This design was run with modified .lib files in place of the original ASAP7 PDK's. Gate delays, capacitances and power were changed (see the excerpt below), so these are not the results of the original ASAP7. The PDK's .lef, .gds and wire RC files are unchanged.

File: config.mk
export PLATFORM = asap7
export DESIGN_NAME = acq_readout_seq
export DESIGN_NICKNAME = d
export VERILOG_FILES = /design/src/rtl/acq_readout_seq.sv
export SDC_FILE = /design/constraint.sdc
export NUM_CORES = 1
export LEC_CHECK = 0
export BUFFER_PORTS_ARGS = -buffer_cell BUFx2_ASAP7_75t_R
export CELL_PAD_IN_SITES_DETAIL_PLACEMENT = 1
export CELL_PAD_IN_SITES_GLOBAL_PLACEMENT = 1
export CORE_MARGIN = 0.75
export CORE_UTILIZATION = 45
export CORNER = TC
export CTS_CLUSTER_DIAMETER = 25
export CTS_CLUSTER_SIZE = 20
export DETAILED_ROUTE_END_ITERATION = 6
export PLACE_DENSITY_LB_ADDON = 0.1
export SYNTH_ARGS = -nofsm -noshare
export SYNTH_HDL_FRONTEND = slang
export SYNTH_SLANG_ARGS = --single-unit
export TC_NLDM_LIB_FILES = /design/modified/asap7sc7p5t_AO_RVT_TT_nldm_211120.lib /design/modified/asap7sc7p5t_INVBUF_RVT_TT_nldm_220122.lib /design/modified/asap7sc7p5t_OA_RVT_TT_nldm_211120.lib /design/modified/asap7sc7p5t_SIMPLE_RVT_TT_nldm_211120.lib /design/modified/asap7sc7p5t_SEQ_RVT_TT_nldm_220123.lib
File: constraint.sdc
# times in ps, capacitances in fF
create_clock -name clk -period 520 [get_ports clk]
set_clock_uncertainty 5 [all_clocks]
set_input_delay 78 -clock clk [delete_from_list [all_inputs] [get_ports clk]]
set_output_delay 78 -clock clk [all_outputs]
set_load 5 [all_outputs]
File: src/rtl/acq_readout_seq.sv
// Readout sequencer for a show-ahead ADC FIFO. Each trigger reads SKIP+POINTS words.
// It counts measurements within a frame, and flags overrun and FIFO starvation.
module acq_readout_seq #(
  parameter int POINTS   = 10,
  parameter int SKIP     = 5,
  parameter int MEASURES = 100,
  parameter int TIMEOUT  = 1024
) (
  input  logic        clk,
  input  logic        rst,
  input  logic        trigger,
  input  logic        fifo_empty,
  input  logic        clr_err,
  output logic        rdreq,
  output logic [10:0] cnt_point,
  output logic [16:0] cnt_measure,
  output logic        busy,
  output logic        frame_done,
  output logic        overrun,
  output logic        timeout
);

  localparam int TOTAL   = SKIP + POINTS;
  localparam int STALL_W = $clog2(TIMEOUT + 1);

  localparam logic [10:0]        LAST_POINT   = 11'(TOTAL - 1);
  localparam logic [16:0]        LAST_MEASURE = 17'(MEASURES - 1);
  localparam logic [STALL_W-1:0] LAST_STALL   = STALL_W'(TIMEOUT - 1);

  typedef enum logic {IDLE, READ} state_t;

  state_t             state;
  logic [STALL_W-1:0] stall_cnt;

  // Show-ahead FIFO: q is already valid, so the strobe can be combinational
  assign rdreq = (state == READ) && !fifo_empty;

  always_ff @(posedge clk or posedge rst) begin
    if (rst) begin
      state       <= IDLE;
      cnt_point   <= '0;
      cnt_measure <= '0;
      stall_cnt   <= '0;
      busy        <= 1'b0;
      frame_done  <= 1'b0;
      overrun     <= 1'b0;
      timeout     <= 1'b0;
    end else begin
      frame_done <= 1'b0;
      // Clear first so that a coincident set below takes priority
      if (clr_err) begin
        overrun <= 1'b0;
        timeout <= 1'b0;
      end
      case (state)
        IDLE: begin
          stall_cnt <= '0;
          if (trigger) begin
            state <= READ;
            busy  <= 1'b1;
          end
        end
        READ: begin
          if (trigger) overrun <= 1'b1;
          if (!fifo_empty) begin
            stall_cnt <= '0;
            if (cnt_point == LAST_POINT) begin
              cnt_point <= '0;
              state     <= IDLE;
              busy      <= 1'b0;
              if (cnt_measure == LAST_MEASURE) begin
                cnt_measure <= '0;
                frame_done  <= 1'b1;
              end else begin
                cnt_measure <= cnt_measure + 17'd1;
              end
            end else begin
              cnt_point <= cnt_point + 11'd1;
            end
          end else if (stall_cnt == LAST_STALL) begin
            // Starved too long: abandon this measurement, keep the frame position
            stall_cnt <= '0;
            cnt_point <= '0;
            state     <= IDLE;
            busy      <= 1'b0;
            timeout   <= 1'b1;
          end else begin
            stall_cnt <= stall_cnt + 1'b1;
          end
        end
        default: state <= IDLE;
      endcase
    end
  end

endmodule

File: asap7_excerpts/config.mk
# Some lines of asap7/config.mk
# A value set with ?= is a default, which the design's own settings replace.
export DONT_USE_CELLS          = *x1p*_ASAP7* *xp*_ASAP7*
export DONT_USE_CELLS          += SDF* ICG*
export PLACE_DENSITY ?= 0.60
export MIN_ROUTING_LAYER       ?= M2
export MIN_CLK_ROUTING_LAYER   ?= M4
export MAX_ROUTING_LAYER       ?= M7
File: asap7_excerpts/tech.lef
# Some lines of asap7/lef/asap7_tech_1x_201209.lef
LAYER M1
  TYPE ROUTING ;
  DIRECTION VERTICAL ;
  PITCH 0.036 ;
  WIDTH 0.018 ;
END M1
LAYER M2
  TYPE ROUTING ;
  DIRECTION HORIZONTAL ;
  WIDTH 0.018 ;
  PITCH 0.045 0.036 ;
END M2
LAYER M3
  TYPE ROUTING ;
  DIRECTION VERTICAL ;
  PITCH 0.036 ;
  WIDTH 0.018 ;
END M3
LAYER M4
  TYPE ROUTING ;
  DIRECTION HORIZONTAL ;
  PITCH 0.048 ;
  WIDTH 0.024 ;
END M4
LAYER M5
  TYPE ROUTING ;
  DIRECTION VERTICAL ;
  PITCH 0.048 ;
  WIDTH 0.024 ;
END M5
LAYER M6
  TYPE ROUTING ;
  DIRECTION HORIZONTAL ;
  PITCH 0.064 ;
  WIDTH 0.032 ;
END M6
LAYER M7
  TYPE ROUTING ;
  DIRECTION VERTICAL ;
  PITCH 0.064 ;
  WIDTH 0.032 ;
  TYPE ROUTING ;
  DIRECTION VERTICAL ;
END M7
# Some lines of asap7/lef/asap7sc7p5t_28_R_1x_220121a.lef
SITE asap7sc7p5t
  CLASS CORE ;
  SIZE 0.054 BY 0.270 ;
END asap7sc7p5t
File: asap7_excerpts/setRC.tcl
# Some lines of asap7/setRC.tcl
# Resistance in kohm and capacitance in fF, per um of wire. Final timing uses extracted values instead.
set_layer_rc -layer M2 -resistance 4.62311E-02 -capacitance 1.84542E-01
set_layer_rc -layer M3 -resistance 3.63251E-02 -capacitance 1.53955E-01
set_layer_rc -layer M4 -resistance 2.03083E-02 -capacitance 1.89434E-01
set_layer_rc -layer M5 -resistance 1.93005E-02 -capacitance 1.71593E-01
set_layer_rc -layer M6 -resistance 1.18619E-02 -capacitance 1.76146E-01
set_layer_rc -layer M7 -resistance 1.25311E-02 -capacitance 1.47030E-01
set_wire_rc -signal -resistance 3.23151E-02 -capacitance 1.73323E-01
set_wire_rc -clock -resistance 5.13971E-02 -capacitance 1.44549E-01
File: asap7_excerpts/modified/cells.lib
/* Modified .lib (not the original ASAP7 values) */
/* An excerpt, not the whole library; the values are the modified ones that the flow read. It holds,
   for a selection of cell families, the type with the most total area after synthesis (run 1). It
   also covers part of the worst setup path after layout (run 1). Delay tables are given for some
   arcs of that path, cut to the rows and columns near its slews and loads. Where several tables fit
   an arc's edges, the slowest sets its delay; tables that set no delay on this path are left out.
   Further tables are examples, with their first few index points only. Units and nominal
   conditions, the same in each file, are given once. Everything else is left out. */
/* /design/modified/asap7sc7p5t_AO_RVT_TT_nldm_211120.lib (modified) */
library (asap7sc7p5t_AO_RVT_TT_nldm_211120) {
  delay_model : table_lookup;
  capacitive_load_unit (1,ff);
  leakage_power_unit : "1pW";
  time_unit : "1ps";
  voltage_unit : "1V";
  nom_voltage : 0.7;
  lu_table_template (delay_template_7x7_x1) {
    variable_1 : input_net_transition;
    variable_2 : total_output_net_capacitance;
  }
  cell (AO21x1_ASAP7_75t_R) {
    area : 0.08748;
    leakage_power () {
      value : 141.96;
    }
    pin (Y) {
      direction : output;
      function : "(A1 * A2) + (B)";
    }
    pin (A1) {
      direction : input;
      capacitance : 0.644989;
      rise_capacitance : 0.644989;
      fall_capacitance : 0.635076;
    }
    pin (A2) {
      direction : input;
      capacitance : 0.661223;
      rise_capacitance : 0.661223;
      fall_capacitance : 0.660748;
    }
    pin (B) {
      direction : input;
      capacitance : 0.662055;
      rise_capacitance : 0.654832;
      fall_capacitance : 0.662055;
    }
  }
  cell (AO21x2_ASAP7_75t_R) {
    area : 0.10206;
    pin (Y) {
      direction : output;
      function : "(A1 * A2) + (B)";
      timing () {
        related_pin : "B";
        timing_sense : positive_unate;
        timing_type : combinational;
        when : "(!A1 * A2)";
        cell_fall (delay_template_7x7_x1) {
          index_1 ("20, 40");
          index_2 ("1.44, 2.88");
          values ( \
            "44.6598, 50.0253", \
            "52.2073, 57.5072" \
          );
        }
      }
    }
    pin (A1) {
      direction : input;
      capacitance : 0.645353;
      rise_capacitance : 0.645353;
      fall_capacitance : 0.636569;
    }
    pin (A2) {
      direction : input;
      capacitance : 0.663288;
      rise_capacitance : 0.663288;
      fall_capacitance : 0.662822;
    }
    pin (B) {
      direction : input;
      capacitance : 0.664037;
      rise_capacitance : 0.655639;
      fall_capacitance : 0.664037;
    }
  }
}
/* /design/modified/asap7sc7p5t_INVBUF_RVT_TT_nldm_220122.lib (modified) */
library (asap7sc7p5t_INVBUF_RVT_TT_nldm_211120) {
  lu_table_template (delay_template_7x7_x1) {
    variable_1 : input_net_transition;
    variable_2 : total_output_net_capacitance;
  }
  power_lut_template (power_template_7x7_x1) {
    variable_1 : input_transition_time;
    variable_2 : total_output_net_capacitance;
  }
  cell (BUFx3_ASAP7_75t_R) {
    area : 0.08748;
    leakage_power () {
      value : 206.682;
    }
    pin (Y) {
      direction : output;
      function : "A";
      timing () {
        related_pin : "A";
        timing_sense : positive_unate;
        timing_type : combinational;
        cell_rise (delay_template_7x7_x1) {
          index_1 ("5, 10");
          index_2 ("1.44, 2.88");
          values ( \
            "24.9975, 28.9211", \
            "27.886, 31.7901" \
          );
        }
      }
    }
    pin (A) {
      direction : input;
      capacitance : 0.616998;
      rise_capacitance : 0.616998;
      fall_capacitance : 0.616975;
    }
  }
  cell (INVx1_ASAP7_75t_R) {
    area : 0.04374;
    leakage_power () {
      value : 71.1107;
    }
    pin (Y) {
      direction : output;
      function : "!A";
      timing () {
        related_pin : "A";
        timing_sense : negative_unate;
        timing_type : combinational;
        cell_rise (delay_template_7x7_x1) {
          index_1 ("5, 10");
          index_2 ("0.72, 1.44");
          values ( \
            "12.4329, 17.7142", \
            "15.6588, 20.9086" \
          );
        }
      }
      internal_power () {
        related_pin : "A";
        rise_power (power_template_7x7_x1) {
          index_1 ("5, 10, 20");
          index_2 ("0.72, 1.44");
          values ( \
            "0.148323, 0.152204", \
            "0.141809, 0.14547", \
            "0.139525, 0.14184" \
          );
        }
      }
    }
    pin (A) {
      direction : input;
      capacitance : 0.731515;
      rise_capacitance : 0.731515;
      fall_capacitance : 0.731183;
    }
  }
}
/* /design/modified/asap7sc7p5t_OA_RVT_TT_nldm_211120.lib (modified) */
library (asap7sc7p5t_OA_RVT_TT_nldm_211120) {
  lu_table_template (delay_template_7x7_x1) {
    variable_1 : input_net_transition;
    variable_2 : total_output_net_capacitance;
  }
  cell (OA211x2_ASAP7_75t_R) {
    area : 0.11664;
    pin (Y) {
      direction : output;
      function : "(A1 * B * C) + (A2 * B * C)";
      timing () {
        related_pin : "B";
        timing_sense : positive_unate;
        timing_type : combinational;
        when : "(A1 * A2 * C)";
        cell_fall (delay_template_7x7_x1) {
          index_1 ("20, 40");
          index_2 ("1.44, 2.88, 5.76");
          values ( \
            "82.6797, 90.9675, 104.221", \
            "98.3193, 106.497, 119.855" \
          );
        }
      }
    }
    pin (A1) {
      direction : input;
      capacitance : 0.541782;
      rise_capacitance : 0.536267;
      fall_capacitance : 0.541782;
    }
    pin (A2) {
      direction : input;
      capacitance : 0.573768;
      rise_capacitance : 0.573483;
      fall_capacitance : 0.573768;
    }
    pin (B) {
      direction : input;
      capacitance : 0.437131;
      rise_capacitance : 0.437131;
      fall_capacitance : 0.430179;
    }
    pin (C) {
      direction : input;
      capacitance : 0.448944;
      rise_capacitance : 0.448944;
      fall_capacitance : 0.4394;
    }
  }
  cell (OAI21x1_ASAP7_75t_R) {
    area : 0.11664;
    leakage_power () {
      value : 99.4604;
    }
    pin (Y) {
      direction : output;
      function : "(!A1 * !A2) + (!B)";
    }
    pin (A1) {
      direction : input;
      capacitance : 1.23476;
      rise_capacitance : 1.23476;
      fall_capacitance : 1.21773;
    }
    pin (A2) {
      direction : input;
      capacitance : 1.05727;
      rise_capacitance : 1.05727;
      fall_capacitance : 1.05719;
    }
    pin (B) {
      direction : input;
      capacitance : 1.38827;
      rise_capacitance : 1.38589;
      fall_capacitance : 1.38827;
    }
  }
}
/* /design/modified/asap7sc7p5t_SIMPLE_RVT_TT_nldm_211120.lib (modified) */
library (asap7sc7p5t_SIMPLE_RVT_TT_nldm_211120) {
  lu_table_template (delay_template_7x7_x1) {
    variable_1 : input_net_transition;
    variable_2 : total_output_net_capacitance;
  }
  power_lut_template (power_template_7x7_x1) {
    variable_1 : input_transition_time;
    variable_2 : total_output_net_capacitance;
  }
  cell (AND3x1_ASAP7_75t_R) {
    area : 0.08748;
    leakage_power () {
      value : 152.148;
    }
    pin (Y) {
      direction : output;
      function : "(A * B * C)";
      timing () {
        related_pin : "A";
        timing_sense : positive_unate;
        timing_type : combinational;
        cell_rise (delay_template_7x7_x1) {
          index_1 ("5, 10, 20");
          index_2 ("0.72, 1.44, 2.88");
          values ( \
            "24.7506, 29.0247, 36.3342", \
            "26.2149, 30.5424, 37.768", \
            "29.4536, 33.6567, 40.9535" \
          );
        }
      }
    }
    pin (A) {
      direction : input;
      capacitance : 0.737194;
      rise_capacitance : 0.736378;
      fall_capacitance : 0.737194;
    }
    pin (B) {
      direction : input;
      capacitance : 0.691269;
      rise_capacitance : 0.691269;
      fall_capacitance : 0.676376;
    }
    pin (C) {
      direction : input;
      capacitance : 0.690362;
      rise_capacitance : 0.690362;
      fall_capacitance : 0.674096;
    }
  }
  cell (NAND2x1_ASAP7_75t_R) {
    area : 0.08748;
    leakage_power () {
      value : 120.431;
    }
    pin (Y) {
      direction : output;
      function : "(!A) + (!B)";
      timing () {
        related_pin : "A";
        timing_sense : negative_unate;
        timing_type : combinational;
        cell_rise (delay_template_7x7_x1) {
          index_1 ("5, 10");
          index_2 ("0.72, 1.44, 2.88");
          values ( \
            "11.6224, 14.9423, 21.4175", \
            "13.5436, 16.9725, 23.4261" \
          );
        }
      }
    }
    pin (A) {
      direction : input;
      capacitance : 0.960478;
      rise_capacitance : 0.960478;
      fall_capacitance : 0.925352;
    }
    pin (B) {
      direction : input;
      capacitance : 0.960621;
      rise_capacitance : 0.959178;
      fall_capacitance : 0.960621;
    }
  }
  cell (NOR2x1_ASAP7_75t_R) {
    area : 0.08748;
    leakage_power () {
      value : 108.323;
    }
    pin (Y) {
      direction : output;
      function : "(!A * !B)";
      timing () {
        related_pin : "A";
        timing_sense : negative_unate;
        timing_type : combinational;
        cell_rise (delay_template_7x7_x1) {
          index_1 ("5, 10");
          index_2 ("0.72, 1.44");
          values ( \
            "15.7635, 20.5287", \
            "18.3173, 23.1201" \
          );
        }
      }
    }
    pin (A) {
      direction : input;
      capacitance : 1.17159;
      rise_capacitance : 1.12758;
      fall_capacitance : 1.17159;
    }
    pin (B) {
      direction : input;
      capacitance : 1.1901;
      rise_capacitance : 1.1901;
      fall_capacitance : 1.18721;
    }
  }
  cell (OR3x1_ASAP7_75t_R) {
    area : 0.08748;
    leakage_power () {
      value : 154.107;
    }
    pin (Y) {
      direction : output;
      function : "(A) + (B) + (C)";
    }
    pin (A) {
      direction : input;
      capacitance : 0.591509;
      rise_capacitance : 0.591509;
      fall_capacitance : 0.589412;
    }
    pin (B) {
      direction : input;
      capacitance : 0.553062;
      rise_capacitance : 0.541743;
      fall_capacitance : 0.553062;
    }
    pin (C) {
      direction : input;
      capacitance : 0.553348;
      rise_capacitance : 0.540973;
      fall_capacitance : 0.553348;
    }
  }
  cell (OR4x1_ASAP7_75t_R) {
    area : 0.10206;
    pin (Y) {
      direction : output;
      function : "(A) + (B) + (C) + (D)";
      timing () {
        related_pin : "D";
        timing_sense : positive_unate;
        timing_type : combinational;
        cell_fall (delay_template_7x7_x1) {
          index_1 ("10, 20, 40");
          index_2 ("1.44, 2.88");
          values ( \
            "50.9262, 58.9757", \
            "53.2263, 61.2749", \
            "57.3746, 65.3825" \
          );
        }
      }
    }
    pin (A) {
      direction : input;
      capacitance : 0.596175;
      rise_capacitance : 0.596175;
      fall_capacitance : 0.592498;
    }
    pin (B) {
      direction : input;
      capacitance : 0.551855;
      rise_capacitance : 0.541074;
      fall_capacitance : 0.551855;
    }
    pin (C) {
      direction : input;
      capacitance : 0.547777;
      rise_capacitance : 0.537029;
      fall_capacitance : 0.547777;
    }
    pin (D) {
      direction : input;
      capacitance : 0.567232;
      rise_capacitance : 0.554792;
      fall_capacitance : 0.567232;
    }
  }
  cell (OR5x1_ASAP7_75t_R) {
    area : 0.11664;
    pin (Y) {
      direction : output;
      function : "(A) + (B) + (C) + (D) + (E)";
      timing () {
        related_pin : "C";
        timing_sense : positive_unate;
        timing_type : combinational;
        cell_fall (delay_template_7x7_x1) {
          index_1 ("40, 80");
          index_2 ("1.44, 2.88, 5.76");
          values ( \
            "66.5919, 75.4431, 89.918", \
            "74.5461, 83.6648, 98.2949" \
          );
        }
      }
    }
    pin (A) {
      direction : input;
      capacitance : 0.516661;
      rise_capacitance : 0.516661;
      fall_capacitance : 0.515297;
    }
    pin (B) {
      direction : input;
      capacitance : 0.469667;
      rise_capacitance : 0.458156;
      fall_capacitance : 0.469667;
    }
    pin (C) {
      direction : input;
      capacitance : 0.468006;
      rise_capacitance : 0.456165;
      fall_capacitance : 0.468006;
    }
    pin (D) {
      direction : input;
      capacitance : 0.468636;
      rise_capacitance : 0.457041;
      fall_capacitance : 0.468636;
    }
    pin (E) {
      direction : input;
      capacitance : 0.505944;
      rise_capacitance : 0.493509;
      fall_capacitance : 0.505944;
    }
  }
  cell (OR5x2_ASAP7_75t_R) {
    area : 0.13122;
    pin (Y) {
      direction : output;
      function : "(A) + (B) + (C) + (D) + (E)";
      timing () {
        related_pin : "D";
        timing_sense : positive_unate;
        timing_type : combinational;
        cell_fall (delay_template_7x7_x1) {
          index_1 ("10, 20, 40, 80");
          index_2 ("1.44, 2.88, 5.76, 11.52");
          values ( \
            "68.4635, 74.8019, 84.715, 100.524", \
            "70.9429, 77.302, 87.174, 102.992", \
            "75.2281, 81.5655, 91.5134, 107.31", \
            "82.5914, 88.9922, 98.9454, 114.827" \
          );
        }
      }
    }
    pin (A) {
      direction : input;
      capacitance : 0.517105;
      rise_capacitance : 0.517105;
      fall_capacitance : 0.514961;
    }
    pin (B) {
      direction : input;
      capacitance : 0.469478;
      rise_capacitance : 0.457891;
      fall_capacitance : 0.469478;
    }
    pin (C) {
      direction : input;
      capacitance : 0.467634;
      rise_capacitance : 0.455843;
      fall_capacitance : 0.467634;
    }
    pin (D) {
      direction : input;
      capacitance : 0.469152;
      rise_capacitance : 0.456559;
      fall_capacitance : 0.469152;
    }
    pin (E) {
      direction : input;
      capacitance : 0.506193;
      rise_capacitance : 0.492703;
      fall_capacitance : 0.506193;
    }
  }
  cell (TIEHIx1_ASAP7_75t_R) {
    area : 0.04374;
    leakage_power () {
      value : 1.18372;
    }
    pin (H) {
      direction : output;
      function : "1";
    }
  }
  cell (XNOR2x2_ASAP7_75t_R) {
    area : 0.16038;
    leakage_power () {
      value : 205.787;
    }
    pin (Y) {
      direction : output;
      function : "(A * B) + (!A * !B)";
      timing () {
        related_pin : "A";
        timing_sense : positive_unate;
        timing_type : combinational;
        when : "B";
        cell_rise (delay_template_7x7_x1) {
          index_1 ("5, 10");
          index_2 ("1.44, 2.88");
          values ( \
            "44.0179, 51.4465", \
            "46.3387, 53.7664" \
          );
        }
      }
      internal_power () {
        related_pin : "B";
        when : "!A";
        rise_power (power_template_7x7_x1) {
          index_1 ("5, 10, 20");
          index_2 ("1.44, 2.88, 5.76");
          values ( \
            "0.426031, 0.43285, 0.439551", \
            "0.422587, 0.429123, 0.435579", \
            "0.417515, 0.424051, 0.430874" \
          );
        }
      }
    }
    pin (A) {
      direction : input;
      capacitance : 1.20609;
      rise_capacitance : 1.20081;
      fall_capacitance : 1.20609;
    }
    pin (B) {
      direction : input;
      capacitance : 1.16603;
      rise_capacitance : 1.16603;
      fall_capacitance : 1.03635;
    }
  }
}
/* /design/modified/asap7sc7p5t_SEQ_RVT_TT_nldm_220123.lib (modified) */
library (asap7sc7p5t_SEQ_RVT_TT_nldm_220123) {
  lu_table_template (delay_template_7x7) {
    variable_1 : input_net_transition;
    variable_2 : total_output_net_capacitance;
  }
  power_lut_template (passive_power_template_7x1) {
    variable_1 : input_transition_time;
  }
  cell (DFFASRHQNx1_ASAP7_75t_R) {
    area : 0.37908;
    leakage_power () {
      value : 406.863;
    }
    pin (QN) {
      direction : output;
      function : "IQN";
      timing () {
        related_pin : "CLK";
        timing_sense : non_unate;
        timing_type : rising_edge;
        cell_fall (delay_template_7x7) {
          index_1 ("40, 80");
          index_2 ("2.88, 5.76");
          values ( \
            "93.5687, 109.691", \
            "103.434, 119.561" \
          );
        }
      }
    }
    pin (CLK) {
      direction : input;
      capacitance : 0.560108;
      rise_capacitance : 0.560108;
      fall_capacitance : 0.557926;
      internal_power () {
        when : "(!D * !RESETN * !SETN * !QN)";
        rise_power (passive_power_template_7x1) {
          index_1 ("5, 10, 20");
          values ( \
            "0.312406, 0.309006, 0.303297" \
          );
        }
      }
    }
    pin (D) {
      direction : input;
      capacitance : 0.679632;
      rise_capacitance : 0.679632;
      fall_capacitance : 0.676094;
    }
    pin (RESETN) {
      direction : input;
      capacitance : 0.895146;
      rise_capacitance : 0.895146;
      fall_capacitance : 0.892162;
    }
    pin (SETN) {
      direction : input;
      capacitance : 1.30613;
      rise_capacitance : 1.30346;
      fall_capacitance : 1.30613;
    }
    ff (IQN,IQNN) {
      clear : "!SETN";
      clocked_on : "CLK";
      next_state : "!D";
      preset : "!RESETN";
    }
  }
}
Results with the modified .lib:
# The excerpt's cells in the synthesized netlist (run 1)
synth_cells_by_type:
  columns: ["lib_cell", "count", "total_area_um2"]
  rows:
  - ["DFFASRHQNx1", 44, 16.680]
  - ["XNOR2x2", 16, 2.566]
  - ["INVx1", 40, 1.750]
  - ["OR3x1", 16, 1.400]
  - ["OR4x1", 13, 1.327]
  - ["OAI21x1", 11, 1.283]
  - ["AND3x1", 13, 1.137]
  - ["OR5x1", 8, 0.933]
  - ["AO21x1", 8, 0.700]
  - ["NAND2x1", 8, 0.700]
  - ["OA211x2", 5, 0.583]
  - ["NOR2x1", 6, 0.525]
  - ["BUFx3", 2, 0.175]
  - ["OR5x2", 1, 0.131]
  - ["AO21x2", 1, 0.102]
  - ["TIEHIx1", 1, 0.044]
  - ["types not in the excerpt (12)", 38, 3.937]
  - ["total", 231, 33.971]

# Worst setup path after layout (run 1), arc by arc
# With extracted wires. A load is pins plus wire; the timer also models wire resistance, so a delay can differ from the table's value at that load.
layout_path_start:
  path_type: "register to register"
  launch_clk_at_ps: 98.8
layout_path_arcs:
  columns: ["lib_cell", "arc", "edge_in_out", "input_wire_delay_ps", "input_slew_ps", "output_load_fF", "cell_delay_ps", "t_out_ps"]
  rows:
  - ["DFFASRHQNx1", "CLK to QN", "rise to fall", 0.0, 74.1, 4.51, 111.0, 209.7]
  - ["OR5x1", "C to Y", "fall to fall", 0.2, 61.3, 2.03, 74.4, 284.3]
  - ["OR4x1", "D to Y", "fall to fall", 0.2, 32.7, 2.61, 62.2, 346.7]
  - ["OR5x2", "D to Y", "fall to fall", 0.3, 34.9, 4.20, 84.8, 431.9]
  - ["OA211x2", "B to Y", "fall to fall", 0.3, 38.3, 0.72, 92.9, 525.0]
  - ["AO21x2", "B to Y", "fall to fall", 0.1, 26.6, 0.75, 44.6, 569.7]
layout_capture:
  arrival_time_ps: 569.7
  required_time_ps: 614.8
  setup_slack_ps: 45.1

Results with the modified .lib:
==> Flow_metrics.wiki, run 1 <==
{| class="wikitable"
! Metric !! Value
|-
| Longest Clk Path Bufs || 2
|-
| # clock sinks || 44
|-
| Vias in the first global route || 2419
|-
| Insertion delay of the later-clocked pin in the worst-skew pair || 100 ps
|-
| Maximum fanout along the worst path || 5
|-
| Sequential cell area fraction in the yosys report || 49.1%
|-
| Wire length per cell after detailed routing || 1.78 um
|-
| Total of fill cells in the finished design || 551
|-
| MaxCap Viol Count || 0
|-
| Final Hold Fails || 0
|-
| Highest layer used for signal routing || M5
|-
| Number of CTS-inserted buffers || 5
|-
| DRT Pass-1 Iters || 2
|-
| Gate Count Post-Synth || 231
|-
| Clock-pin slew of the registers on the worst-case setup and hold paths || 76 ps
|-
| Min-delay worst type || primary input to asynchronous set/reset pin
|-
| Count of different cell masters after synthesis || 28
|-
| Yosys warns || 1
|-
| Ratio of total power to cell area || 5170 mW/mm^2
|-
| Post-Syn Area per Cell || 0.147 sq um
|-
| Minimum clock period after layout || 475 ps
|-
| TritonCTS clock tree || done
|-
| Setup Viol. Count Final || 0
|-
| Ys flop type || DFFASRHQNx1_ASAP7_75t_R
|-
| Number of synthesized register bits || 44
|-
| Aggregate global routing overflow || 0
|-
| Violation count after the first detailed-routing iteration || 40
|-
| DP HPWL || 526 um
|-
| Overall Power || 213 uW
|-
| M4 WL post-DR || 42 um
|-
| RSZ-0062 raised after global routing || no
|-
| CP required || 615 ps
|-
| Crit. End Element || flip-flop
|-
| Worst max-slew margin expressed relative to the limit || 33.0%
|-
| Fraction of the cycle the final worst path needs || 91.3%
|-
| Total track usage || 8.59%
|-
| Wirelength, routed || 679 um
|-
| Worst setup path class || flip-flop to flip-flop
|-
| Final weighted congestion of routability-driven global placement || 0.532
|-
| # DRC || 0
|-
| Antenna Cells || 0
|-
| Overall via count from detail_route || 2461
|-
| Slew at the pin closest to its max-slew limit || 214 ps
|-
| Number of input and output port buffers inserted || 37
|-
| Maximum number of pins on one net before global-route repair || 35
|-
| Die width || 10.2 um
|-
| Proportion of layout cells with a drive suffix above 1 || 30.7%
|-
| Initial cell density of the core || 47.0%
|-
| Result of the run || finished clean
|-
| Critical Path Source Type || flip-flop
|-
| Final sum of negative setup slack || 0 ps
|-
| Clock tree root buffer cell || BUFx2_ASAP7_75t_R
|-
| Global-route wire length before repair || 1120 um
|-
| Worst IR drop on VDD || 1.54 mV
|-
| Total leakage power || 0.0349 uW
|-
| Final-stage net count || 323
|-
| Htree depth || 2
|-
| Synth Cell Area || 34.0 sq um
|-
| # rows || 31
|-
| Storage cell area || 16.7 sq um
|-
| Die H || 10.2 um
|-
| M3 Wirelength || 363 um
|-
| Total setup buffers inserted after CTS || 0
|-
| Total area of multi-input combinational cells || 14.9 sq um
|-
| Placeable core region || 72.3 sq um
|-
| Total Die Area || 104 sq um
|-
| Share of flip-flops with an asynchronous set or reset || 100%
|-
| Detailed-routing wirelength on M2 || 253 um
|-
| Arr. time, crit path || 570 ps
|-
| Highest-count cells in the layout ignoring fill and taps || DFFASRHQNx1_ASAP7_75t_R, TIEHIx1_ASAP7_75t_R, BUFx2_ASAP7_75t_R, INVx1_ASAP7_75t_R
|-
| P&R area growth vs syn || 21.2%
|-
| Number of pins with negative max-slew slack in the final report || 0
|-
| Number of vias per cell || 6.46
|-
| Count of antenna-violating nets left after detailed routing || 0
|-
| Count of boundary I/O pins || 38
|-
| Max Clk Rate || 2.11 GHz
|}
==> cells in the mapped netlist (5+ instances only) <==
| cell type | instances | area (sq um) |
|---|---|---|
| OAI21x1_ASAP7_75t_R | 11 | 1.28 |
| AO21x1_ASAP7_75t_R | 8 | 0.700 |
| AND3x1_ASAP7_75t_R | 13 | 1.14 |
| INVx1_ASAP7_75t_R | 40 | 1.75 |
| OA21x2_ASAP7_75t_R | 6 | 0.612 |
| NAND2x1_ASAP7_75t_R | 8 | 0.700 |
| OR4x1_ASAP7_75t_R | 13 | 1.33 |
| NOR2x1_ASAP7_75t_R | 6 | 0.525 |
| OR3x1_ASAP7_75t_R | 16 | 1.40 |
| XNOR2x2_ASAP7_75t_R | 16 | 2.57 |
| OA211x2_ASAP7_75t_R | 5 | 0.583 |
| DFFASRHQNx1_ASAP7_75t_R | 44 | 16.7 |
| AND2x2_ASAP7_75t_R | 9 | 0.787 |
| OR5x1_ASAP7_75t_R | 8 | 0.933 |
| AND4x1_ASAP7_75t_R | 8 | 0.816 |
==> per-stage QoR <==
stage          setup slack [ps]  area (sq um)  hold slack (ps)  util, %  instances
4_1_cts                    46.0          41.1             2.01     56.8        380
6_report                   45.1          41.2             19.2     56.9        381
3_5_place_dp               58.3          40.2             78.9     55.6        371
2_1_floorplan              41.5          35.9             75.3        -        274
3_3_place_gp               59.3          40.2             79.4     55.6        371
5_1_grt                    34.2          41.2             17.1     56.9        381
==> state kept, by name (all words and copies together), names as in the netlist <==
signal	count
frame_done	1
overrun	1
timeout	1
stall_cnt	11
cnt_point	11
busy	1
state	1
cnt_measure	17
==> logic make-up after synthesis <==
kind of cell | count (synthesis) | synth area share, %
AO/OA/AOI/OAI | 34 | 11.1
XOR/XNOR | 18 | 8.50
buffers and inverters | 47 | 6.95
flip-flops | 44 | 49.1
other | 1 | 0.129
AND/OR/NAND/NOR | 87 | 24.2
==> where the power goes <==
part	internal [uW]	switching [uW]	leakage, uW
logic	20.9	36.1	0.0242
clock network	23.1	37.9	0.00105
registers	85.5	9.50	0.00962
==> critical path, cell delays in order, from the launching register on <==
cell and delay, ps:
DFFASRHQNx1_ASAP7_75t_R 111, OR5x1_ASAP7_75t_R 74, OR4x1_ASAP7_75t_R 62, OR5x2_ASAP7_75t_R 85, OA211x2_ASAP7_75t_R 93, AO21x2_ASAP7_75t_R 45
==> path summary, 6_finish.rpt <==
| path | start | end | slack, ps | depth (start not counted) |
|---|---|---|---|---|
| worst max-delay path | stall_cnt[0] | cnt_point[10] | 45 | 5 |
| min in group clk | clr_err | timeout | 20 | 3 |
| worst max register to register | stall_cnt[0] | cnt_point[10] | 45 | 5 |
| max in group asynchronous | rst | cnt_measure[15] | 340 | 3 |
| worst min register to register | timeout | timeout | 78 | 1 |
| worst min-delay path | rst | cnt_measure[10] | 19 | 2 |
==> per-layer routing <==
metal	vias to the layer above	GRT usage [%]
M5	0	2.57
M4	25	2.06
M7	-	0
M3	109	18.5
M6	0	0
M2	1410	18.6
M1	917	-
==> what timing repair did <==
item	CTS	global route
endpoints found under the hold margin	1	1
resized for setup	0	0
hold buffers	1	1
==> area by class of cell <==
cell class / instances / share of cell area (%)
Inverter: 42 / 4.67
Sequential cell: 44 / 40.5
Tie cell: 44 / 4.67
Timing Repair Buffer: 42 / 7.54
Multi-Input combinational cell: 139 / 36.2
Clock buffer: 7 / 1.91
Tap cell: 62 / 4.39
Clock inverter: 1 / 0.142
Power figures use the tool's default switching activity.
==> run 2, diff against run 1 <==
==> constraint.sdc (replaced) <==
# times in ps, capacitances in fF
create_clock -name clk -period 440 [get_ports clk]
set_clock_uncertainty 5 [all_clocks]
set_input_delay 66 -clock clk [delete_from_list [all_inputs] [get_ports clk]]
set_output_delay 66 -clock clk [all_outputs]
set_load 5 [all_outputs]
Results with the modified .lib:
==> run 2 against run 1 <==
  * First-iteration DRC count fell by 13%
  * Sequential power up 15%
  * Fmax up 12%
  * Die area unchanged
  * Global-route usage is 0.28 points higher
  * Count of clock-buffer cells in the layout is 2 lower
  * Non-clock buffer count increased by 26
  * Largest power group unchanged
  * Highest routed layer unchanged
==> Flow_metrics.wiki, run 2 (synthesis gave the netlist of run 1 again) <==
{| class="wikitable"
! Metric !! Value
|-
| Worst IR drop on VDD || 1.48 mV
|-
| Violation count after the first detailed-routing iteration || 35
|-
| Fraction of the cycle the final worst path needs || 96.4%
|-
| Final hold slack || 7.28 ps
|-
| MaxCap Viol Count || 0
|-
| Longest Clk Path Bufs || 2
|-
| Detailed-routing wirelength on M2 || 275 um
|-
| Number of vias per cell || 6.32
|-
| Clock tree root buffer cell || BUFx2_ASAP7_75t_R
|-
| Crit. End Element || flip-flop
|-
| Max Clk Rate || 2.36 GHz
|-
| Number of CTS-inserted buffers || 5
|-
| Global-route wire length before repair || 1170 um
|-
| Total area of multi-input combinational cells || 15.0 sq um
|-
| Highest-count cells in the layout ignoring fill and taps || DFFASRHQNx1_ASAP7_75t_R, TIEHIx1_ASAP7_75t_R, BUFx2_ASAP7_75t_R, INVx1_ASAP7_75t_R, BUFx3_ASAP7_75t_R
|-
| Aggregate global routing overflow || 0
|-
| Total Die Area || 104 sq um
|-
| Slew at the pin closest to its max-slew limit || 124 ps
|-
| Number of input and output port buffers inserted || 37
|-
| TritonCTS clock tree || done
|-
| DP HPWL || 549 um
|-
| Total track usage || 8.87%
|-
| Die H || 10.2 um
|-
| # rows || 31
|-
| Total of fill cells in the finished design || 555
|-
| # DRC || 0
|-
| Number of pins with negative max-slew slack in the final report || 0
|-
| RSZ-0062 raised after global routing || no
|-
| Worst-path cell chain || INVx2 > OR4x1 > OR4x2 > OR5x1 > XNOR2x2
|-
| Minimum clock period after layout || 424 ps
|-
| Proportion of layout cells with a drive suffix above 1 || 37.4%
|-
| Switching Share || 40.8%
|-
| Arr. time, crit path || 494 ps
|-
| Htree depth || 2
|-
| Critical path's largest stage delay || 101 ps
|-
| Storage cell area || 16.7 sq um
|-
| Overall via count from detail_route || 2572
|-
| P&R area growth vs syn || 27.9%
|-
| Final-stage net count || 349
|-
| Switching component of the power || 103 uW
|-
| Placeable core region || 72.3 sq um
|-
| Count of boundary I/O pins || 38
|-
| CP required || 511 ps
|-
| Die width || 10.2 um
|-
| Worst setup path class || flip-flop to flip-flop
|-
| M3 Wirelength || 370 um
|-
| Count of antenna-violating nets left after detailed routing || 0
|-
| Combinational cell fraction of total power || 33.5%
|-
| Initial cell density of the core || 47.0%
|-
| Insertion delay of the later-clocked pin in the worst-skew pair || 100 ps
|-
| Vias in the first global route || 2535
|-
| Final weighted congestion of routability-driven global placement || 0.551
|-
| Min-delay worst type || primary input to flip-flop
|-
| Final Hold Fails || 0
|-
| Total leakage power || 0.0397 uW
|-
| Slowest cell on crit path || DFFASRHQNx1_ASAP7_75t_R
|-
| Worst max-slew margin expressed relative to the limit || 61.3%
|-
| Registers with the most flip-flops || cnt_measure: 17 flops, cnt_point: 11 flops, stall_cnt: 11 flops
|-
| Overall Power || 253 uW
|-
| Result of the run || finished clean
|-
| Critical Path Source Type || flip-flop
|-
| Maximum number of pins on one net before global-route repair || 27
|-
| Setup Viol. Count Final || 0
|-
| DRT Pass-1 Iters || 2
|-
| Clock-pin slew of the registers on the worst-case setup and hold paths || 80 ps
|-
| Wirelength, routed || 703 um
|-
| M4 WL post-DR || 37 um
|-
| Ratio of total power to cell area || 5820 mW/mm^2
|-
| Max FFs per register || 17
|-
| Cell-internal power || 150 uW
|-
| Maximum fanout along the worst path || 7
|-
| Antenna Cells || 0
|-
| Clock share of power || 23.4%
|-
| Highest layer used for signal routing || M5
|-
| # clock sinks || 44
|-
| Fraction of power consumed by sequential logic || 43.1%
|-
| Reg with most FFs || cnt_measure
|-
| Wire length per cell after detailed routing || 1.73 um
|}
-- run 2: cell count changes in the layout (fill, tap and decap cells not counted), moves of 2 or more --
cell               previous run  this run
INVx1_ASAP7_75t_R            39        35
INVx2_ASAP7_75t_R             2         6
BUFx3_ASAP7_75t_R             3        27
INVx5_ASAP7_75t_R             0         2
-- run 2: final cells by class --
| type | instances | area share [%] |
|---|---|---|
| clock buffer | 5 | 0.839 |
| clock inverter | 3 | 0.503 |
| inverter | 42 | 4.63 |
| multi-input combinational | 139 | 34.5 |
| sequential | 44 | 38.4 |
| tap | 62 | 4.16 |
| tie | 44 | 4.43 |
| timing repair buffer | 68 | 12.6 |
-- run 2: timing repair --
item,in CTS,in global routing
hold endpoints to repair,20,0
setup buffers,0,3
hold buffers,3,0
endpoints found under the setup margin,1,4
resized for setup,1,3
-- run 2: layer usage --
layer,up-vias,global-route usage [%]
M1,969,-
M2,1469,19.8
M3,107,19.2
M4,27,1.94
M5,0,2.14
M6,0,0
M7,-,0
-- run 2: power by group through the flow --
stage	clock network, uW	registers (uW)	logic (uW)
3_3_place_gp	0	113	79.1
2_1_floorplan	0	115	56.0
6_report	59.1	109	84.8
3_5_place_dp	0	113	79.6
4_1_cts	60.1	110	81.0
5_1_grt	63.5	110	88.8
-- run 2: metrics by stage --
step                      area [sq um]  TNS [ps]  std cells  setup slack [ps]  util, %
after floorplan                   36.0      -173        274             -37.8        -
after global placement            42.3         0        393              27.6     58.4
after detailed placement          42.3         0        393              20.3     58.4
after CTS                         43.1         0        404              8.74     59.7
after global routing              43.5         0        407              1.79     60.1
final                             43.5         0        407              16.1     60.1
-- run 2: worst paths after layout --
kind                               start               to  slack [ps]  cells after the start
max                        cnt_point[10]   cnt_measure[4]          16                      5
max reg2reg                cnt_point[10]   cnt_measure[4]          16                      5
max in group asynchronous            rst     cnt_point[5]         276                      4
min in group asynchronous            rst  cnt_measure[10]          14                      3
min reg2reg                 stall_cnt[4]     stall_cnt[4]          78                      2
min                              clr_err          timeout           7                      3
-- run 2: critical path, delay by kind of cell, from the launching register on --
kind	cells	cell delay, ps
xor+xnor	1	64
simple gates	3	197
flops	1	101
buf+inv	1	30
==> run 3, diff against run 2 <==
--- a/config.mk
+++ b/config.mk
@@ -5,11 +5,12 @@
 export SDC_FILE = /design/constraint.sdc
 export NUM_CORES = 1
 export LEC_CHECK = 0
+export ABC_AREA = 1
 export BUFFER_PORTS_ARGS = -buffer_cell BUFx2_ASAP7_75t_R
 export CELL_PAD_IN_SITES_DETAIL_PLACEMENT = 1
 export CELL_PAD_IN_SITES_GLOBAL_PLACEMENT = 1
 export CORE_MARGIN = 0.75
-export CORE_UTILIZATION = 45
+export CORE_UTILIZATION = 25
 export CORNER = TC
 export CTS_CLUSTER_DIAMETER = 25
 export CTS_CLUSTER_SIZE = 20
Results with the modified .lib:
==> run 3 against run 2 <==
  * Combinational power down 48%
  * Routed wire length rose by 46%
  * Core utilization fell by 29 points
  * Power fell by 20%
  * Fmax grew 0.73%
  * Die area increased by 120%
  * Clock power increased by 13%
  * Count of clock-buffer cells in the layout is 1 higher
  * Cell area is 27% higher
  * Hold slack better by 6.7 ps
==> Flow_metrics.wiki, run 3 <==
{| class="wikitable"
! Metric !! Value
|-
| Max FFs per register || 17
|-
| Worst max-slew margin expressed relative to the limit || 55.3%
|-
| Fraction of the cycle the final worst path needs || 95.7%
|-
| Die width || 15.0 um
|-
| Arr. time, crit path || 350 ps
|-
| Non-Filler Cell Area, Final || 55.1 sq um
|-
| Final weighted congestion of routability-driven global placement || 0.532
|-
| Insertion delay of the later-clocked pin in the worst-skew pair || 103 ps
|-
| Post-Syn Area per Cell || 0.127 sq um
|-
| M4 WL post-DR || 39 um
|-
| Top-area cell type share of the netlist area || 36.4%
|-
| Post-synth top cells || NAND2x1_ASAP7_75t_R, DFFASRHQNx1_ASAP7_75t_R, INVx1_ASAP7_75t_R
|-
| Number of synthesized register bits || 44
|-
| Synth Cell Area || 45.9 sq um
|-
| Aggregate global routing overflow || 0
|-
| Violation count after the first detailed-routing iteration || 52
|-
| Initial cell density of the core || 25.7%
|-
| Detailed-routing wirelength on M2 || 470 um
|-
| Count of antenna-violating nets left after detailed routing || 0
|-
| # DRC || 0
|-
| CP required || 369 ps
|-
| Wire length per cell after detailed routing || 1.83 um
|-
| Critical Path Source Type || flip-flop
|-
| Maximum number of pins on one net before global-route repair || 22
|-
| Highest-count cells in the layout ignoring fill and taps || NAND2x1_ASAP7_75t_R, DFFASRHQNx1_ASAP7_75t_R, TIEHIx1_ASAP7_75t_R, BUFx2_ASAP7_75t_R, INVx1_ASAP7_75t_R
|-
| Placeable core region || 179 sq um
|-
| Sequential cell area fraction in the yosys report || 36.4%
|-
| Most common cell after layout, fill and taps aside || NAND2x1_ASAP7_75t_R
|-
| # clock sinks || 44
|-
| Number of vias per cell || 5.78
|-
| Slew at the pin closest to its max-slew limit || 143 ps
|-
| Total leakage power || 0.0559 uW
|-
| Worst IR drop on VDD || 1.14 mV
|-
| Proportion of layout cells with a drive suffix above 1 || 25.3%
|-
| Count of different cell masters after synthesis || 29
|-
| Area post-placement || 53.6 sq um
|-
| Wirelength, routed || 1020 um
|-
| Number of CTS-inserted buffers || 5
|-
| Launch point of the worst hold path || clr_err
|-
| Reg with most FFs || cnt_measure
|-
| Global-route wire length before repair || 1630 um
|-
| Clock tree root buffer cell || BUFx4_ASAP7_75t_R
|-
| Most used standard cell by instance count after synthesis || NAND2x1_ASAP7_75t_R
|-
| End-of-flow core utilization || 30.9%
|-
| Max Clk Rate || 2.38 GHz
|-
| FF-to-FF Start || cnt_measure[6]
|-
| Final hold slack || 14.0 ps
|-
| Ys flop type || DFFASRHQNx1_ASAP7_75t_R
|-
| Critical Path Source || state
|-
| Final-stage net count || 467
|-
| Overall via count from detail_route || 3239
|-
| DRT Pass-1 Iters || 4
|-
| # rows || 49
|-
| Minimum clock period after layout || 421 ps
|-
| Antenna Cells || 0
|-
| Die H || 15.0 um
|-
| Registers with the most flip-flops || cnt_measure: 17 flops, cnt_point: 11 flops, stall_cnt: 11 flops
|-
| Longest Clk Path Bufs || 2
|-
| MaxCap Viol Count || 0
|-
| Area contributors post-synth || DFFASRHQNx1_ASAP7_75t_R, NAND2x1_ASAP7_75t_R, NAND3x1_ASAP7_75t_R, NOR2x1_ASAP7_75t_R, AND3x1_ASAP7_75t_R
|-
| Final sum of negative setup slack || 0 ps
|-
| Total Die Area || 226 sq um
|-
| Htree depth || 2
|-
| Yosys warns || 1
|-
| Maximum fanout along the worst path || 10
|-
| M3 Wirelength || 484 um
|-
| Worst setup path class || flip-flop to output pin
|-
| Number of input and output port buffers inserted || 37
|-
| Count of boundary I/O pins || 38
|-
| Gate Count Post-Synth || 361
|-
| Vias in the first global route || 3180
|-
| Biggest area consumer among synthesized cells || DFFASRHQNx1_ASAP7_75t_R
|-
| Total track usage || 5.77%
|-
| DP HPWL || 784 um
|-
| Result of the run || finished clean
|-
| Final Hold Fails || 0
|-
| Ratio of total power to cell area || 3660 mW/mm^2
|-
| Share of flip-flops with an asynchronous set or reset || 100%
|-
| TritonCTS clock tree || done
|-
| Number of pins with negative max-slew slack in the final report || 0
|-
| P&R area growth vs syn || 20.1%
|-
| Min-delay worst type || primary input to flip-flop
|-
| Setup Viol. Count Final || 0
|-
| Clock-pin slew of the registers on the worst-case setup and hold paths || 44 ps
|-
| RSZ-0062 raised after global routing || no
|-
| Crit. End Element || output pin
|}
## run 3: cell types whose count changed in the layout (fill, tap and decap cells not counted), sizes merged, moves of 10 or more
cell   change
XNOR2     -16
AND3      +13
NAND3     +16
NOR2      +24
NAND2    +110
AND4      +12
OR3       -10
## run 3: per-stage QoR
| stage | power (uW) | std cells | setup slack [ps] |
|---|---|---|---|
| detailed placement | 137 | 545 | 28.6 |
| global route | 211 | 560 | 0.0523 |
| CTS | 205 | 556 | 1.22 |
| finish | 202 | 560 | 19.1 |
| global placement | 137 | 545 | 36.9 |
| floorplan | 128 | 404 | 54.7 |
## run 3: timing repair
action / CTS / global route
hold buffers: 3 / 0
endpoints found under the hold margin: 22 / 0
endpoints found under the setup margin: 4 / 8
resized for setup: 4 / 4
pin swaps: 0 / 1
setup buffers: 1 / 4
## run 3: power breakdown
group | switching [uW] | internal [uW]
Sequential | 4.39 | 86.0
Clock | 45.3 | 21.7
Combinational | 26.1 | 18.2
Total | 75.9 | 126
## run 3: final cells by class
cell class,instances,area (sq um)
fill,1012,123
multi-input combinational,259,25.5
sequential,44,16.7
timing repair buffer,63,5.10
tap,98,2.86
inverter,45,2.38
tie,44,1.92
clock buffer,6,0.612
clock inverter,1,0.0583
## run 3: cell families after synthesis
logic type,count (synthesis),synth area share [%]
AOI/OAI and AO/OA,15,3.59
xor gates and xnor gates,7,2.45
buffers and inverters,57,7.98
DFF,44,36.4
other,1,0.0953
and+or+nand+nor,237,49.5
## run 3: path summary, 6_finish.rpt
kind	end	slack [ps]	cells past startpoint
max in group asynchronous	stall_cnt[5]	267	4
min	timeout	14	3
max reg2reg	cnt_measure[15]	26	8
max	rdreq	19	3
min reg2reg	timeout	78	1
min in group asynchronous	stall_cnt[10]	28	3
## run 3: metal layers
layer	global-route usage, %	part of all wire [%]
M2	13.7	46
M3	11.1	47
M4	1.75	3.8
M5	1.64	2.7
M6	0	0
M7	0	0
## run 3: worst max-delay path, cell delays in order (launching register included)
cell and delay [ps]:
DFFASRHQNx1_ASAP7_75t_R 93, NOR2x1_ASAP7_75t_R 44, BUFx6f_ASAP7_75t_R 53, BUFx2_ASAP7_75t_R 56
